--- config.mk ---
export PLATFORM = asap7
export DESIGN_NAME = atd_block_unpacker
export DESIGN_NICKNAME = d
export VERILOG_FILES = /design/src/rtl/atd_pkg.sv /design/src/rtl/atd_block_unpacker.sv
export SDC_FILE = /design/constraint.sdc
export NUM_CORES = 1
export LEC_CHECK = 0
export BUFFER_PORTS_ARGS = -buffer_cell BUFx2_ASAP7_75t_R
export CORE_MARGIN = 3
export CORE_UTILIZATION = 40
export CORNER = TC
export CTS_BUF_LIST = BUFx16f_ASAP7_75t_R
export CTS_CLUSTER_SIZE = 20
export DETAILED_ROUTE_END_ITERATION = 12
export SLEW_MARGIN = 40
export SYNTH_ARGS = -nofsm -noshare
export SYNTH_HDL_FRONTEND = slang
export SYNTH_SLANG_ARGS = --single-unit
--- constraint.sdc ---
# times in ps, capacitances in fF
create_clock -name clk -period 295 [get_ports clk]
set_input_delay 0 -clock clk [delete_from_list [all_inputs] [get_ports clk]]
set_output_delay 0 -clock clk [all_outputs]
set_load 0.5 [all_outputs]
--- src/rtl/atd_pkg.sv ---
// Shared definitions for the ATD block unpacker.
//   atd_state_t   : unpacker FSM states
//   ATD_BLOCK_W   : default captured block width
//   ATD_WORD_W    : default output word width
//   ATD_CNT_W     : default completed-block counter width
package atd_pkg;

   typedef enum logic [1:0] {
      IDLE = 2'd0,
      LOAD = 2'd1,
      SEND = 2'd2
   } atd_state_t;

   localparam int ATD_BLOCK_W = 128;
   localparam int ATD_WORD_W  = 32;
   localparam int ATD_CNT_W   = 8;

endpackage

--- src/rtl/atd_block_unpacker.sv ---
// Captures one BLOCK_W block from the ATD receive stage (data_ready /
// data_taken handshake) and streams it downstream as WORD_W words, most
// significant word first, over a valid/ready handshake. Counts fully
// transferred blocks.
//
// Ports
//   clk           system clock, rising edge
//   n_rst         asynchronous active-low reset
//   data_ready    upstream block available (held until data_taken)
//   ATD_parallel  upstream block, stable while data_ready=1
//   data_taken    one-cycle capture acknowledge (state LOAD)
//   word_out      current output word
//   word_valid    word_out holds a valid word
//   word_ready    downstream accepts word_out this cycle
//   word_idx      index of current word, 0 = most significant
//   last_word     word_valid at the final index
//   busy          FSM not in IDLE
//   block_count   completed blocks, wraps silently
//
// state | meaning
// ------+--------------------------------------------------------------
// IDLE  | waiting for data_ready; capture block into buffer on it
// LOAD  | data_taken pulse; upstream drops data_ready after this cycle
// SEND  | presenting buffer words; advance word_idx on each handshake
module atd_block_unpacker
   import atd_pkg::*;
#(
   parameter  int BLOCK_W = ATD_BLOCK_W,
   parameter  int WORD_W  = ATD_WORD_W,
   parameter  int CNT_W   = ATD_CNT_W,
   localparam int N_WORDS = BLOCK_W / WORD_W,
   localparam int IDX_W   = (N_WORDS > 1) ? $clog2(N_WORDS) : 1
) (
   input  logic               clk,
   input  logic               n_rst,
   input  logic               data_ready,
   input  logic [BLOCK_W-1:0] ATD_parallel,
   output logic               data_taken,
   output logic [WORD_W-1:0]  word_out,
   output logic               word_valid,
   input  logic               word_ready,
   output logic [IDX_W-1:0]   word_idx,
   output logic               last_word,
   output logic               busy,
   output logic [CNT_W-1:0]   block_count
);

   localparam logic [IDX_W-1:0] IDX_LAST = IDX_W'(N_WORDS - 1);

   atd_state_t         state;
   logic [BLOCK_W-1:0] buffer;

   // data_taken and word_valid are registered alongside the state so they
   // are glitch-free and exactly track LOAD and SEND respectively.
   always_ff @(posedge clk or negedge n_rst) begin
      if (!n_rst) begin
         state       <= IDLE;
         buffer      <= '0;
         word_idx    <= '0;
         block_count <= '0;
         data_taken  <= 1'b0;
         word_valid  <= 1'b0;
      end else begin
         case (state)
            IDLE: begin
               if (data_ready) begin
                  buffer     <= ATD_parallel;
                  word_idx   <= '0;
                  data_taken <= 1'b1;
                  state      <= LOAD;
               end
            end

            LOAD: begin
               data_taken <= 1'b0;
               word_valid <= 1'b1;
               state      <= SEND;
            end

            SEND: begin
               if (word_ready) begin
                  if (word_idx == IDX_LAST) begin
                     block_count <= block_count + CNT_W'(1);
                     word_valid  <= 1'b0;
                     state       <= IDLE;
                  end else begin
                     word_idx <= word_idx + IDX_W'(1);
                  end
               end
            end

            default: begin
               data_taken <= 1'b0;
               word_valid <= 1'b0;
               state      <= IDLE;
            end
         endcase
      end
   end

   // Word 0 is the top slice of the buffer; the buffer is zero under reset,
   // so word_out is zero there too.
   assign word_out  = buffer[BLOCK_W - 1 - WORD_W * int'(word_idx) -: WORD_W];
   assign last_word = word_valid && (word_idx == IDX_LAST);
   assign busy      = (state != IDLE);

endmodule

==> flow_summary.html, run 1 <==
<table>
<tr><th>Metric</th><th>Value</th></tr>
<tr><th colspan="2">Synthesis</th></tr>
<tr><td>Post-synthesis instance area</td><td>about 100 sq um</td></tr>
<tr><td>Xor-xnor portion of the synthesized cell area</td><td>0.970%</td></tr>
<tr><td>Proportion of register bits with asynchronous set or reset after synthesis</td><td>100%</td></tr>
<tr><td>Seq/Total Area, Yosys</td><td>52.7%</td></tr>
<tr><td>Post-Synthesis Mean Instance Area</td><td>between 0.1 and 0.15 sq um</td></tr>
<tr><td>Synthesized flop and latch total</td><td>142</td></tr>
<tr><td>Fraction of the mapped netlist area in simple logic gates</td><td>18.1%</td></tr>
<tr><td>Yosys warning count</td><td>1</td></tr>
<tr><td>Leading cell types by total area after synthesis</td><td>DFFASRHQNx1_ASAP7_75t_R (53%), AO21x1_ASAP7_75t_R (14%), NOR2x1_ASAP7_75t_R (11%)</td></tr>
<tr><td>Dominant synthesized flop cell</td><td>DFFASRHQNx1_ASAP7_75t_R</td></tr>
<tr><td>Most numerous cell types in the synthesized netlist</td><td>AO21x1_ASAP7_75t_R (164), DFFASRHQNx1_ASAP7_75t_R (142), NOR2x1_ASAP7_75t_R (130)</td></tr>
<tr><td>Number of distinct library cells after synthesis</td><td>21</td></tr>
<tr><td>Most numerous cell in the Yosys netlist</td><td>AO21x1_ASAP7_75t_R</td></tr>
<tr><td>Library cell occupying the most area in the post-synthesis netlist</td><td>DFFASRHQNx1_ASAP7_75t_R</td></tr>
<tr><td>Adder-cell share of the synthesized area</td><td>0%</td></tr>
<tr><td>Cells after synthesis</td><td>between 600 and 700</td></tr>
<tr><td>Dominant combinational cell family by area after synthesis</td><td>compound AO/OA/AOI/OAI gates</td></tr>
<tr><td>Fraction of post-synthesis cell area in the top cell type by area</td><td>between 50% and 60%</td></tr>
<tr><td>Post-synthesis compound-gate area fraction</td><td>between 20 and 25%</td></tr>
<tr><th colspan="2">Global routing</th></tr>
<tr><td>Vias in the first global route</td><td>between 7000 and 8000</td></tr>
<tr><td>GRT Residual Overflow</td><td>0</td></tr>
<tr><td>Total track usage</td><td>7.37%</td></tr>
<tr><td>Maximum number of pins on one net before global-route repair</td><td>just over 70</td></tr>
<tr><td>Wire length of the first global-routing pass</td><td>~4.4 mm</td></tr>
<tr><th colspan="2">Cells and area</th></tr>
<tr><td>Antenna diode count</td><td>0</td></tr>
<tr><td>Fillers</td><td>~1400</td></tr>
<tr><td>Ratio of cells with drive above 1 in the final layout</td><td>roughly 50%</td></tr>
<tr><td>Final layout net count</td><td>roughly 1500</td></tr>
<tr><td>Synthesis-to-layout area growth</td><td>58.0%</td></tr>
<tr><th colspan="2">CTS</th></tr>
<tr><td>Clock tree sinks</td><td>between 100 and 150</td></tr>
<tr><td>TritonCTS clock tree</td><td>built</td></tr>
<tr><td>CTS Buf Count</td><td>17</td></tr>
<tr><td>Clk Tree Root Cell</td><td>BUFx16f_ASAP7_75t_R</td></tr>
<tr><td>Worst-case clock buffer depth</td><td>2</td></tr>
<tr><td>H-tree lvl count</td><td>4</td></tr>
<tr><td>Clock Pin Slew Worst Setup and Hold Paths</td><td>13 ps</td></tr>
<tr><td>Clock latency at the later pin of the worst-skew pair</td><td>about 60 ps</td></tr>
<tr><th colspan="2">Setup path</th></tr>
<tr><td>Critical Path Sink Type</td><td>register</td></tr>
<tr><td>Type of element launching the critical path</td><td>register</td></tr>
<tr><td>Max stage delay cell, worst path</td><td>DFFASRHQNx1_ASAP7_75t_R</td></tr>
<tr><td>Largest fanout on the critical path</td><td>70</td></tr>
<tr><td>Start-to-end type of the worst setup path</td><td>register to register</td></tr>
<tr><td>Cell-by-cell listing of the critical path</td><td>AND3x1 &gt; BUFx10 &gt; NOR2x1 &gt; AO21x1 &gt; BUFx2</td></tr>
<tr><td>Worst path arrival time</td><td>between 300 and 400 ps</td></tr>
<tr><td>Worst endpoint required time</td><td>~350 ps</td></tr>
<tr><td>Biggest cell delay along the critical path</td><td>76 ps</td></tr>
<tr><th colspan="2">Detailed routing</th></tr>
<tr><td>First drt pass iteration count</td><td>4</td></tr>
<tr><td>M4 wire length</td><td>~450 microns</td></tr>
<tr><td>M2 Wirelength</td><td>about 1.0 mm</td></tr>
<tr><td>Sum of routed wire length over all layers</td><td>roughly 3.1 mm</td></tr>
<tr><td>Via count normalized by instance count</td><td>around 5.9</td></tr>
<tr><td>DRC viols</td><td>0</td></tr>
<tr><td>Routed length per instance</td><td>about 2.0 microns</td></tr>
<tr><td>M3 routed WL</td><td>~1.4 mm</td></tr>
<tr><td>Starting DRT DRC Count</td><td>~120</td></tr>
<tr><td>Count of nets left with antenna violations after detail routing</td><td>0</td></tr>
<tr><td>Via count of the routed design</td><td>between 9000 and 10000</td></tr>
<tr><th colspan="2">Floorplan</th></tr>
<tr><td>Die area</td><td>~480 sq um</td></tr>
<tr><td>Chip width</td><td>roughly 22 microns</td></tr>
<tr><td>Area of the placeable core</td><td>249 sq um</td></tr>
<tr><td>Effective utilization at floorplan</td><td>approximately two fifths</td></tr>
<tr><td>Die extent in y</td><td>22.0 microns</td></tr>
<tr><td>Total I/O pin count</td><td>~180</td></tr>
<tr><td>Std cell rows</td><td>slightly below 60</td></tr>
<tr><th colspan="2">Timing</th></tr>
<tr><td>Slew Limit Headroom</td><td>between 40% and 50%</td></tr>
<tr><td>Count of endpoints failing setup in the final report</td><td>3</td></tr>
<tr><td>Unrepaired setup endpoints after global routing</td><td>false</td></tr>
<tr><td>Number of slew-limit violations in the final report</td><td>0</td></tr>
<tr><td>Final critical path time including I/O delays and setup</td><td>between 200 and 300 ps</td></tr>
<tr><td>Fin worst setup slack</td><td>-1.78 ps</td></tr>
<tr><td>Hold violation count in the final report</td><td>0</td></tr>
<tr><td>Fin Clk Skew</td><td>5.58 ps</td></tr>
<tr><td>Maximum achievable frequency</td><td>approximately 3400 MHz</td></tr>
<tr><td>Share of the clock period used by the worst path after layout</td><td>101%</td></tr>
<tr><td>Worst Max-Slew Pin Slew</td><td>187 ps</td></tr>
<tr><th colspan="2">Pwr</th></tr>
<tr><td>Worst VDD drop</td><td>roughly 0.011 V</td></tr>
<tr><td>Power Density</td><td>around 23000 nW/um^2</td></tr>
<tr><td>Sequential share of power</td><td>between 30% and 40%</td></tr>
<tr><td>Post-layout total power</td><td>3640 uW</td></tr>
<tr><td>Internal power contribution</td><td>between 2000 and 2500 uW</td></tr>
<tr><td>Sw frac</td><td>34.8%</td></tr>
<tr><td>Share of total power in the clock network</td><td>between 15 and 20%</td></tr>
<tr><td>Leakage power of the design</td><td>between 0.1 and 0.15 uW</td></tr>
<tr><td>Combinational Power Share</td><td>just under 50%</td></tr>
<tr><td>Net switching power of the design</td><td>1270 uW</td></tr>
<tr><th colspan="2">Run status</th></tr>
<tr><td>Run status</td><td>finished, violations left</td></tr>
<tr><td>Violations in the final reports</td><td>setup timing</td></tr>
<tr><th colspan="2">Flow run</th></tr>
<tr><td>Max-cap viol count</td><td>0</td></tr>
<tr><th colspan="2">Placement</th></tr>
<tr><td>Detail Placement HPWL</td><td>between 2 and 2.5 mm</td></tr>
<tr><td>Last weighted congestion value of the routability-driven placer</td><td>~0.53</td></tr>
<tr><td>Minimum setup slack after placement</td><td>33.9 ps</td></tr>
<tr><td>Port Buf Inserts</td><td>roughly 180</td></tr>
<tr><th colspan="2">Worst hold path</th></tr>
<tr><td>Type of the worst min-delay path</td><td>input pin to register</td></tr>
</table>
==> final timing paths <==
path | slack [ps] | cells past startpoint | endpoint | from
hold / removal | 6 | 5 | word_idx[1] | data_ready
min in group asynchronous | 15 | 5 | block_count[5] | n_rst
hold reg to reg | 62 | 1 | word_valid | word_valid
max in group asynchronous | 182 | 7 | buffer[14] | n_rst
setup / recovery | -2 | 5 | buffer[74] | state[1]
setup reg to reg | -2 | 5 | buffer[74] | state[1]
==> critical path, delay by kind of cell (launching register included) <==
family / cells / cell delay, ps
AND/OR/NAND/NOR: 2 / 72
AO/OA/AOI/OAI: 1 / 28
buffers and inverters: 2 / 53
flip-flops: 1 / 76
==> per-layer routing <==
layer  GRT usage (%)  part of all wire [%]  vias to the layer above
M7                 0                     0                        -
M3              14.0                    46                      566
M4              4.83                    15                      135
M1                 -                     -                     3549
M6                 0                     0                        0
M5              3.24                   6.1                        2
M2              14.3                    33                     4835
==> per-stage QoR <==
| step | std cells | utilization (%) | setup TNS, ps | hold slack, ps | cell area, sq um |
|---|---|---|---|---|---|
| global route | 1532 | 64.7 | 0 | 5.03 | 161 |
| floorplan | 835 | - | 0 | -21.2 | 108 |
| global placement | 1097 | 49.4 | 0 | 22.1 | 123 |
| CTS | 1361 | 59.5 | 0 | -40.9 | 148 |
| finish | 1532 | 64.7 | -4.15 | 5.96 | 161 |
| detailed placement | 1097 | 49.4 | 0 | 22.2 | 123 |
==> logic make-up after synthesis <==
| group | Yosys count |
|---|---|
| other cells | 1 |
| buf+inv | 100 |
| xor+xnor | 6 |
| flops | 142 |
| compound gates | 235 |
| simple gates | 210 |
==> area by class of cell <==
cell class	count	area, sq um	area share (%)
well taps	116	3.38	2.10
tie cells	142	6.21	3.85
flip-flops and latches	142	53.8	33.3
clock buffers	17	5.45	3.38
clock inverters	15	1.84	1.14
multi-input cells	451	42.1	26.1
repair buffers	602	46.5	28.8
inverters	47	2.11	1.31
==> power by group through the flow <==
| stage | Sequential [uW] | Combinational (uW) | Clock [uW] |
|---|---|---|---|
| after detailed placement | 1170 | 1350 | 0 |
| after global routing | 1180 | 1870 | 738 |
| final | 1160 | 1770 | 714 |
| after floorplan | 1140 | 1050 | 0 |
| after global placement | 1170 | 1340 | 0 |
| after CTS | 1160 | 1600 | 719 |
==> timing repair <==
action | in CTS | in global routing
endpoints found under the hold margin | 173 | 61
cloned | 3 | 0
hold buffers | 228 | 164
gates resized for setup | 19 | 1
setup buffers | 1 | 5
endpoints found under the setup margin | 32 | 45
==> cell usage in the layout (no fill, tap or decap), types with 18 or more instances in the layout <==
cell,n
INVx1_ASAP7_75t_R,46
NAND2x1_ASAP7_75t_R,35
TIEHIx1_ASAP7_75t_R,142
BUFx2_ASAP7_75t_R,568
DFFASRHQNx1_ASAP7_75t_R,142
OAI21x1_ASAP7_75t_R,35
OA211x2_ASAP7_75t_R,33
AO21x1_ASAP7_75t_R,164
OR2x2_ASAP7_75t_R,34
BUFx16f_ASAP7_75t_R,18
NOR2x1_ASAP7_75t_R,130
==> flip-flops by register name, indices dropped and copies added, names as in the netlist <==
signal / flops
data_taken: 1
block_count: 8
buffer: 128
word_valid: 1
state: 2
word_idx: 2
Power figures use the tool's default switching activity.
==> inputs of run 2 (changes only) <==
Settings changed: GPL_TIMING_DRIVEN set to 0, MAX_ROUTING_LAYER set to M5.
==> flow_summary.html, run 2 (synthesized netlist as in run 1, its figures left out) <==
<table>
<tr><th>Metric</th><th>Value</th></tr>
<tr><th colspan="2">Pwr</th></tr>
<tr><td>Worst VDD drop</td><td>0.00980 V (-8.1%)</td></tr>
<tr><td>Sequential share of power</td><td>32.4% (+0.6 points)</td></tr>
<tr><td>Share of total power in the clock network</td><td>19.5% (about the same)</td></tr>
<tr><td>Power Density</td><td>22100 nW/um^2 (-2.2%)</td></tr>
<tr><td>Net switching power of the design</td><td>1270 uW (+0.28%)</td></tr>
<tr><td>Sw frac</td><td>35.6% (+0.84 points)</td></tr>
<tr><td>Internal power contribution</td><td>2300 uW (-3.3%)</td></tr>
<tr><td>Combinational Power Share</td><td>48.1% (-0.5 points)</td></tr>
<tr><td>Leakage power of the design</td><td>0.118 uW (-0.61%)</td></tr>
<tr><th colspan="2">Timing</th></tr>
<tr><td>Worst Max-Slew Pin Slew</td><td>160 ps (-27.7 ps)</td></tr>
<tr><td>Share of the clock period used by the worst path after layout</td><td>98.0% (-2.6 points)</td></tr>
<tr><td>Final critical path time including I/O delays and setup</td><td>289 ps (-7.62 ps)</td></tr>
<tr><td>Fin Clk Skew</td><td>8.58 ps (+3.00 ps)</td></tr>
<tr><td>Slew Limit Headroom</td><td>50.1% (+8.6 points)</td></tr>
<tr><td>Hold violation count in the final report</td><td>0 (unchanged)</td></tr>
<tr><td>Maximum achievable frequency</td><td>3460 MHz (+2.6%)</td></tr>
<tr><td>Unrepaired setup endpoints after global routing</td><td>true</td></tr>
<tr><td>Count of endpoints failing setup in the final report</td><td>0 (-3)</td></tr>
<tr><td>Number of slew-limit violations in the final report</td><td>0 (unchanged)</td></tr>
<tr><td>Fin worst setup slack</td><td>5.84 ps (+7.62 ps)</td></tr>
<tr><td>Worst hold margin</td><td>2.45 ps (-3.51 ps)</td></tr>
<tr><th colspan="2">Setup path</th></tr>
<tr><td>CP Launch Point</td><td>word_idx[0]</td></tr>
<tr><td>Most frequent cell on the critical path</td><td>BUFx2_ASAP7_75t_R</td></tr>
<tr><td>Worst path arrival time</td><td>289 ps (-58 ps)</td></tr>
<tr><td>Buf/Inv on CP</td><td>3 (+1)</td></tr>
<tr><td>Startpoint of the lowest-slack register-to-register path</td><td>state[0]</td></tr>
<tr><td>Start-to-end type of the worst setup path</td><td>register to output pin</td></tr>
<tr><td>Max stage delay cell, worst path</td><td>DFFASRHQNx1_ASAP7_75t_R</td></tr>
<tr><td>Cell-by-cell listing of the critical path</td><td>BUFx6f &gt; BUFx2 &gt; NAND2x1 &gt; OA211x2 &gt; AO21x1 &gt; BUFx2</td></tr>
<tr><td>Type of element launching the critical path</td><td>register</td></tr>
<tr><td>Reg-to-reg setup timing slack</td><td>10 ps (+12 ps)</td></tr>
<tr><td>Critical Path Sink Type</td><td>output pin</td></tr>
<tr><td>Biggest cell delay along the critical path</td><td>58 ps (-18 ps)</td></tr>
<tr><td>Worst endpoint required time</td><td>295 ps (-50 ps)</td></tr>
<tr><td>Largest fanout on the critical path</td><td>10 (-86%)</td></tr>
<tr><td>Largest delay contributor family on the critical path</td><td>buffers and inverters</td></tr>
<tr><th colspan="2">Floorplan</th></tr>
<tr><td>Area of the placeable core</td><td>249 sq um (unchanged)</td></tr>
<tr><td>Chip width</td><td>22.0 microns (unchanged)</td></tr>
<tr><td>Std cell rows</td><td>58 (unchanged)</td></tr>
<tr><td>Total I/O pin count</td><td>178 (unchanged)</td></tr>
<tr><td>Effective utilization at floorplan</td><td>41.0% (unchanged)</td></tr>
<tr><td>Die extent in y</td><td>22.0 microns (unchanged)</td></tr>
<tr><td>Die area</td><td>483 sq um (unchanged)</td></tr>
<tr><th colspan="2">Cells and area</th></tr>
<tr><td>Synthesis-to-layout area growth</td><td>58.1% (about the same)</td></tr>
<tr><td>Commonest cells after routing, fill and taps aside</td><td>BUFx2_ASAP7_75t_R (595), AO21x1_ASAP7_75t_R (164), DFFASRHQNx1_ASAP7_75t_R (142), TIEHIx1_ASAP7_75t_R (142), NOR2x1_ASAP7_75t_R (130)</td></tr>
<tr><td>Fillers</td><td>1421 (+3.4%)</td></tr>
<tr><td>Commonest non-fill, non-tap cell in the layout</td><td>BUFx2_ASAP7_75t_R</td></tr>
<tr><td>Largest regs</td><td>buffer: 128 flops, block_count: 8 flops</td></tr>
<tr><td>Ratio of cells with drive above 1 in the final layout</td><td>50.9% (+0.80 points)</td></tr>
<tr><td>Antenna diode count</td><td>0 (unchanged)</td></tr>
<tr><td>Final layout net count</td><td>1558 (+1.5%)</td></tr>
<tr><td>Flip-flop count of the largest register, all copies and words added</td><td>128 (unchanged)</td></tr>
<tr><td>Largest reg by FF count</td><td>buffer</td></tr>
<tr><th colspan="2">CTS</th></tr>
<tr><td>Clock latency at the later pin of the worst-skew pair</td><td>62 ps (+2 ps)</td></tr>
<tr><td>Clock tree sinks</td><td>142 (unchanged)</td></tr>
<tr><td>CTS Buf Count</td><td>17 (unchanged)</td></tr>
<tr><td>Worst-case clock buffer depth</td><td>2 (unchanged)</td></tr>
<tr><td>H-tree lvl count</td><td>4 (unchanged)</td></tr>
<tr><td>TritonCTS clock tree</td><td>built</td></tr>
<tr><td>Clk Tree Root Cell</td><td>BUFx16f_ASAP7_75t_R</td></tr>
<tr><td>Clock Pin Slew Worst Setup and Hold Paths</td><td>14 ps (about the same)</td></tr>
<tr><th colspan="2">Detailed routing</th></tr>
<tr><td>Routed length per instance</td><td>2.22 microns (+10%)</td></tr>
<tr><td>Via count normalized by instance count</td><td>6.03 (+1.7%)</td></tr>
<tr><td>Count of nets left with antenna violations after detail routing</td><td>0 (unchanged)</td></tr>
<tr><td>DRC viols</td><td>0 (unchanged)</td></tr>
<tr><td>Via count of the routed design</td><td>9384 (+3.3%)</td></tr>
<tr><td>Sum of routed wire length over all layers</td><td>3.45 mm (+12%)</td></tr>
<tr><td>First drt pass iteration count</td><td>4 (unchanged)</td></tr>
<tr><td>Starting DRT DRC Count</td><td>100 (-18%)</td></tr>
<tr><th colspan="2">Global routing</th></tr>
<tr><td>Vias in the first global route</td><td>8035 (+1.0%)</td></tr>
<tr><td>Most Crowded Layer GR</td><td>M2</td></tr>
<tr><td>Wire length of the first global-routing pass</td><td>4.78 mm (+8.2%)</td></tr>
<tr><td>Total track usage</td><td>10.5% (+3.2 points)</td></tr>
<tr><td>Maximum number of pins on one net before global-route repair</td><td>58 (-18%)</td></tr>
<tr><td>M2 track demand over resource in global routing</td><td>17.6% (+3.3 points)</td></tr>
<tr><td>M4 track demand over resource in global routing</td><td>4.09% (-0.74 points)</td></tr>
<tr><td>GRT Residual Overflow</td><td>0 (unchanged)</td></tr>
<tr><td>Global Route M3 Usage</td><td>14.9% (+0.96 points)</td></tr>
<tr><th colspan="2">Flow run</th></tr>
<tr><td>Max-cap viol count</td><td>0 (unchanged)</td></tr>
<tr><th colspan="2">Placement</th></tr>
<tr><td>Port Buf Inserts</td><td>177 (unchanged)</td></tr>
<tr><td>Minimum setup slack after placement</td><td>15.2 ps (-18.7 ps)</td></tr>
<tr><td>Last weighted congestion value of the routability-driven placer</td><td>0.568 (+6.4%)</td></tr>
<tr><td>Detail Placement HPWL</td><td>2.43 mm (+18%)</td></tr>
<tr><th colspan="2">Worst hold path</th></tr>
<tr><td>Type of the worst min-delay path</td><td>input pin to async pin</td></tr>
<tr><th colspan="2">Run status</th></tr>
<tr><td>Run status</td><td>finished clean</td></tr>
</table>
[run 2: power groups by stage]
stage	Clock, uW	Sequential, uW	Combinational (uW)
finish	694	1160	1720
global route	717	1170	1810
CTS	699	1160	1650
detailed placement	0	1160	1430
global placement	0	1160	1420
floorplan	0	1140	1050
[run 2: metrics by stage]
stage               utilization [%]  total power [uW]  cells  instance area, sq um  TNS (ps)
floorplan                         -              2200    835                   108         0
global placement               50.0              2580   1128                   125         0
detailed placement             50.3              2590   1130                   125         0
CTS                            60.0              3510   1397                   150     -8.61
global route                   64.8              3700   1555                   162     -2.15
finish                         64.8              3570   1555                   162         0
[run 2: final timing paths]
kind | endpoint | cells after the start
setup / recovery | word_out[19] | 6
hold / removal | block_count[1] | 5
setup reg to reg | buffer[51] | 7
hold reg to reg | word_valid | 1
max in group asynchronous | buffer[2] | 5
min in group clk | word_valid | 5
[run 2: cell type report]
| cell class | instances | area (sq um) | area share, % |
|---|---|---|---|
| Buffer | 53 | 4.83 | 2.99 |
| Tap cell | 116 | 3.38 | 2.09 |
| Tie cell | 142 | 6.21 | 3.85 |
| Timing Repair Buffer | 572 | 42.4 | 26.3 |
| Multi-Input combinational cell | 451 | 42.1 | 26.0 |
| Clock inverter | 15 | 1.22 | 0.758 |
| Clock buffer | 17 | 5.45 | 3.38 |
| Inverter | 47 | 2.10 | 1.30 |
| Sequential cell | 142 | 53.8 | 33.3 |
[run 2: worst min-delay path, delay by kind of cell]
kind	cells	cell delay, ps
buf+inv	5	89
[run 2: timing repair]
item | CTS | global route
gates cloned | 0 | 0
setup endpoints to repair | 33 | 40
hold buffers | 235 | 158
hold endpoints to repair | 222 | 55
setup buffers | 0 | 0
resized for setup | 16 | 8
[run 2: per-layer routing]
layer  wire [microns]  vias up  share of wire, %
M5                182        0               5.3
M1                  -     3595                 -
M3               1610      546                47
M6                  0        0                 0
M7                  0        -                 0
M4                415      116                12
M2               1240     5127                36
==> inputs of run 3 (changes only) <==
Settings changed: REMOVE_ABC_BUFFERS set to 1.
==> flow_summary.html, run 3 (synthesized netlist as in run 1, its figures left out) <==
<table>
<tr><th>Metric</th><th>Value</th></tr>
<tr><th colspan="2">Floorplan</th></tr>
<tr><td>Die extent in y</td><td>22.0 microns (unchanged)</td></tr>
<tr><td>Total I/O pin count</td><td>178 (unchanged)</td></tr>
<tr><td>Std cell rows</td><td>58 (unchanged)</td></tr>
<tr><td>Die area</td><td>483 sq um (unchanged)</td></tr>
<tr><td>Effective utilization at floorplan</td><td>41.0% (unchanged)</td></tr>
<tr><td>Chip width</td><td>22.0 microns (unchanged)</td></tr>
<tr><td>Area of the placeable core</td><td>249 sq um (unchanged)</td></tr>
<tr><th colspan="2">CTS</th></tr>
<tr><td>TritonCTS clock tree</td><td>built</td></tr>
<tr><td>Clk Tree Root Cell</td><td>BUFx16f_ASAP7_75t_R</td></tr>
<tr><td>Clock tree sinks</td><td>142 (unchanged)</td></tr>
<tr><td>Clock latency at the later pin of the worst-skew pair</td><td>61 ps (about the same)</td></tr>
<tr><td>Clock Pin Slew Worst Setup and Hold Paths</td><td>12 ps (-2 ps)</td></tr>
<tr><td>H-tree lvl count</td><td>4 (unchanged)</td></tr>
<tr><td>CTS Buf Count</td><td>17 (unchanged)</td></tr>
<tr><td>Worst-case clock buffer depth</td><td>2 (unchanged)</td></tr>
<tr><th colspan="2">Timing</th></tr>
<tr><td>Worst hold margin</td><td>1.05 ps (-1.40 ps)</td></tr>
<tr><td>Share of the clock period used by the worst path after layout</td><td>97.8% (-0.21 points)</td></tr>
<tr><td>Final critical path time including I/O delays and setup</td><td>289 ps (-0.630 ps)</td></tr>
<tr><td>Unrepaired setup endpoints after global routing</td><td>true</td></tr>
<tr><td>Number of slew-limit violations in the final report</td><td>0 (unchanged)</td></tr>
<tr><td>Hold violation count in the final report</td><td>0 (unchanged)</td></tr>
<tr><td>Count of endpoints failing setup in the final report</td><td>0 (unchanged)</td></tr>
<tr><td>Fin Clk Skew</td><td>6.17 ps (-2.41 ps)</td></tr>
<tr><td>Final setup TNS</td><td>0 ps (unchanged)</td></tr>
<tr><td>Worst Max-Slew Pin Slew</td><td>115 ps (-44.8 ps)</td></tr>
<tr><td>Slew Limit Headroom</td><td>64.2% (+14 points)</td></tr>
<tr><td>Maximum achievable frequency</td><td>3470 MHz (+0.22%)</td></tr>
<tr><th colspan="2">Setup path</th></tr>
<tr><td>Number of cells on the worst reg-to-reg path</td><td>8 (+1)</td></tr>
<tr><td>Worst R2R End</td><td>buffer[124]</td></tr>
<tr><td>Critical Path Sink Type</td><td>register</td></tr>
<tr><td>Type of element launching the critical path</td><td>register</td></tr>
<tr><td>Worst endpoint required time</td><td>334 ps (+39 ps)</td></tr>
<tr><td>Biggest cell delay along the critical path</td><td>66 ps (+8 ps)</td></tr>
<tr><td>Start-to-end type of the worst setup path</td><td>register to register</td></tr>
<tr><td>Largest fanout on the critical path</td><td>17 (+7)</td></tr>
<tr><td>Startpoint of the lowest-slack register-to-register path</td><td>state[1]</td></tr>
<tr><td>Reg-to-reg setup timing slack</td><td>6 ps (-4 ps)</td></tr>
<tr><td>Max stage delay cell, worst path</td><td>DFFASRHQNx1_ASAP7_75t_R</td></tr>
<tr><td>Most frequent cell on the critical path</td><td>BUFx6f_ASAP7_75t_R</td></tr>
<tr><td>Cell-by-cell listing of the critical path</td><td>AND3x4 &gt; BUFx3 &gt; BUFx6f &gt; BUFx6f &gt; BUFx4f &gt; BUFx6f &gt; NOR2x1 &gt; AO21x1</td></tr>
<tr><td>Worst path arrival time</td><td>327 ps (+38 ps)</td></tr>
<tr><th colspan="2">Detailed routing</th></tr>
<tr><td>Via count normalized by instance count</td><td>5.76 (-4.5%)</td></tr>
<tr><td>First drt pass iteration count</td><td>4 (unchanged)</td></tr>
<tr><td>Count of nets left with antenna violations after detail routing</td><td>0 (unchanged)</td></tr>
<tr><td>Sum of routed wire length over all layers</td><td>2.93 mm (-15%)</td></tr>
<tr><td>Via count of the routed design</td><td>8983 (-4.3%)</td></tr>
<tr><td>DRC viols</td><td>0 (unchanged)</td></tr>
<tr><td>Routed length per instance</td><td>1.88 microns (-15%)</td></tr>
<tr><td>Starting DRT DRC Count</td><td>140 (+40%)</td></tr>
<tr><td>M2 Wirelength</td><td>1.04 mm (-16%)</td></tr>
<tr><td>M3 routed WL</td><td>1.37 mm (-15%)</td></tr>
<tr><td>M4 wire length</td><td>355 microns (-14%)</td></tr>
<tr><th colspan="2">Cells and area</th></tr>
<tr><td>Largest reg by FF count</td><td>buffer</td></tr>
<tr><td>Final layout net count</td><td>1563 (+0.32%)</td></tr>
<tr><td>Commonest cells after routing, fill and taps aside</td><td>BUFx2_ASAP7_75t_R (563), AO21x1_ASAP7_75t_R (164), DFFASRHQNx1_ASAP7_75t_R (142), TIEHIx1_ASAP7_75t_R (142), NOR2x1_ASAP7_75t_R (130)</td></tr>
<tr><td>Fillers</td><td>1323 (-6.9%)</td></tr>
<tr><td>Area used by multi-input combinational logic</td><td>42.2 sq um (+0.28%)</td></tr>
<tr><td>Area used by sequential logic in the layout</td><td>53.8 sq um (unchanged)</td></tr>
<tr><td>Antenna diode count</td><td>0 (unchanged)</td></tr>
<tr><td>Largest regs</td><td>buffer: 128 flops, block_count: 8 flops</td></tr>
<tr><td>Ratio of cells with drive above 1 in the final layout</td><td>51.0% (+0.14 points)</td></tr>
<tr><td>Flip-flop count of the largest register, all copies and words added</td><td>128 (unchanged)</td></tr>
<tr><td>Utilization after layout</td><td>66.2% (+1.5 points)</td></tr>
<tr><td>Synthesis-to-layout area growth</td><td>61.7%</td></tr>
<tr><td>Commonest non-fill, non-tap cell in the layout</td><td>BUFx2_ASAP7_75t_R</td></tr>
<tr><th colspan="2">Worst hold path</th></tr>
<tr><td>Startpoint of the worst hold path</td><td>data_ready</td></tr>
<tr><td>Number of cells on the worst hold path</td><td>4</td></tr>
<tr><td>Type of the worst min-delay path</td><td>input pin to register</td></tr>
<tr><td>End of the worst hold path</td><td>word_idx[0]</td></tr>
<tr><th colspan="2">Pwr</th></tr>
<tr><td>Internal power contribution</td><td>2420 uW (+5.4%)</td></tr>
<tr><td>Net switching power of the design</td><td>1240 uW (-2.6%)</td></tr>
<tr><td>Sequential share of power</td><td>31.6% (-0.8 points)</td></tr>
<tr><td>Leakage power of the design</td><td>0.126 uW (+6.7%)</td></tr>
<tr><td>Worst VDD drop</td><td>0.00867 V (-12%)</td></tr>
<tr><td>Sw frac</td><td>33.8% (-1.8 points)</td></tr>
<tr><td>Share of total power in the clock network</td><td>18.9% (-0.6 points)</td></tr>
<tr><td>Combinational Power Share</td><td>49.5% (+1.4 points)</td></tr>
<tr><td>Power Density</td><td>22100 nW/um^2 (+0.28%)</td></tr>
<tr><th colspan="2">Global routing</th></tr>
<tr><td>Maximum number of pins on one net before global-route repair</td><td>65 (+12%)</td></tr>
<tr><td>Vias in the first global route</td><td>7817 (-2.7%)</td></tr>
<tr><td>Wire length of the first global-routing pass</td><td>4.16 mm (-13%)</td></tr>
<tr><td>GRT Residual Overflow</td><td>0 (unchanged)</td></tr>
<tr><td>Total track usage</td><td>8.80% (-1.7 points)</td></tr>
<tr><th colspan="2">Placement</th></tr>
<tr><td>Last weighted congestion value of the routability-driven placer</td><td>0.541 (-4.8%)</td></tr>
<tr><td>Detail Placement HPWL</td><td>2.00 mm (-18%)</td></tr>
<tr><td>Port Buf Inserts</td><td>177 (unchanged)</td></tr>
<tr><th colspan="2">Flow run</th></tr>
<tr><td>Max-cap viol count</td><td>0 (unchanged)</td></tr>
<tr><th colspan="2">Run status</th></tr>
<tr><td>Run status</td><td>finished clean</td></tr>
</table>
## run 3: layer usage
layer	track usage [%]	vias to the layer above	part of all wire, %
M7	-	-	0
M6	-	0	0
M5	3.17	0	5.6
M4	3.56	106	12
M3	12.5	472	47
M2	14.2	4803	36
M1	-	3602	-
## run 3: layout make-up
cell class	count	area share, %
Clock buffer	17	3.30
Sequential cell	142	32.6
Multi-Input combinational cell	451	25.5
Tap cell	116	2.05
Tie cell	142	3.76
Inverter	47	1.31
Clock inverter	14	0.724
Timing Repair Buffer	630	30.7
## run 3: worst max-delay path by stage
stage / slack (ps) / to / startpoint / depth (start not counted)
final: 6 / buffer[124] / state[1] / 8
after global routing: -2 / word_out[20] / word_idx[0] / 7
after CTS: -9 / word_out[12] / word_idx[0] / 9
after detailed placement: -80 / block_count[7] / word_idx[0] / 8
after global placement: -999 / buffer[34] / state[1] / 3
after floorplan: -813 / state[0] / state[1] / 1
## run 3: critical path, delay by kind of cell, from the launching register on
kind | cells | cell delay, ps
flops | 1 | 66
compound gates | 1 | 17
simple gates | 2 | 47
buf+inv | 5 | 130
## run 3: what timing repair did
| item | CTS | global route |
|---|---|---|
| resized for setup | 22 | 0 |
| hold endpoints to repair | 275 | 62 |
| cloned | 0 | 1 |
| hold buffers | 236 | 155 |
| setup buffers | 15 | 0 |
| pin swaps | 4 | 2 |
| endpoints found under the setup margin | 97 | 21 |
## run 3: metrics by stage
| stage | power (uW) | worst slack (ps) | std cells | area [sq um] |
|---|---|---|---|---|
| 3_5_place_dp | 2630 | -80.4 | 1130 | 129 |
| 4_1_cts | 3580 | -8.75 | 1406 | 154 |
| 5_1_grt | 3800 | -1.83 | 1559 | 165 |
| 3_3_place_gp | 1790 | -999 | 1075 | 120 |
| 2_1_floorplan | 1870 | -813 | 782 | 104 |
| 6_report | 3660 | 6.47 | 1559 | 165 |
## run 3: power by group through the flow
| stage | clock (uW) | sequential [uW] | combinational, uW |
|---|---|---|---|
| global placement | 0 | 914 | 880 |
| detailed placement | 0 | 1180 | 1460 |
| CTS | 699 | 1150 | 1730 |
| finish | 692 | 1150 | 1810 |
| floorplan | 0 | 1040 | 826 |
| global route | 716 | 1170 | 1910 |
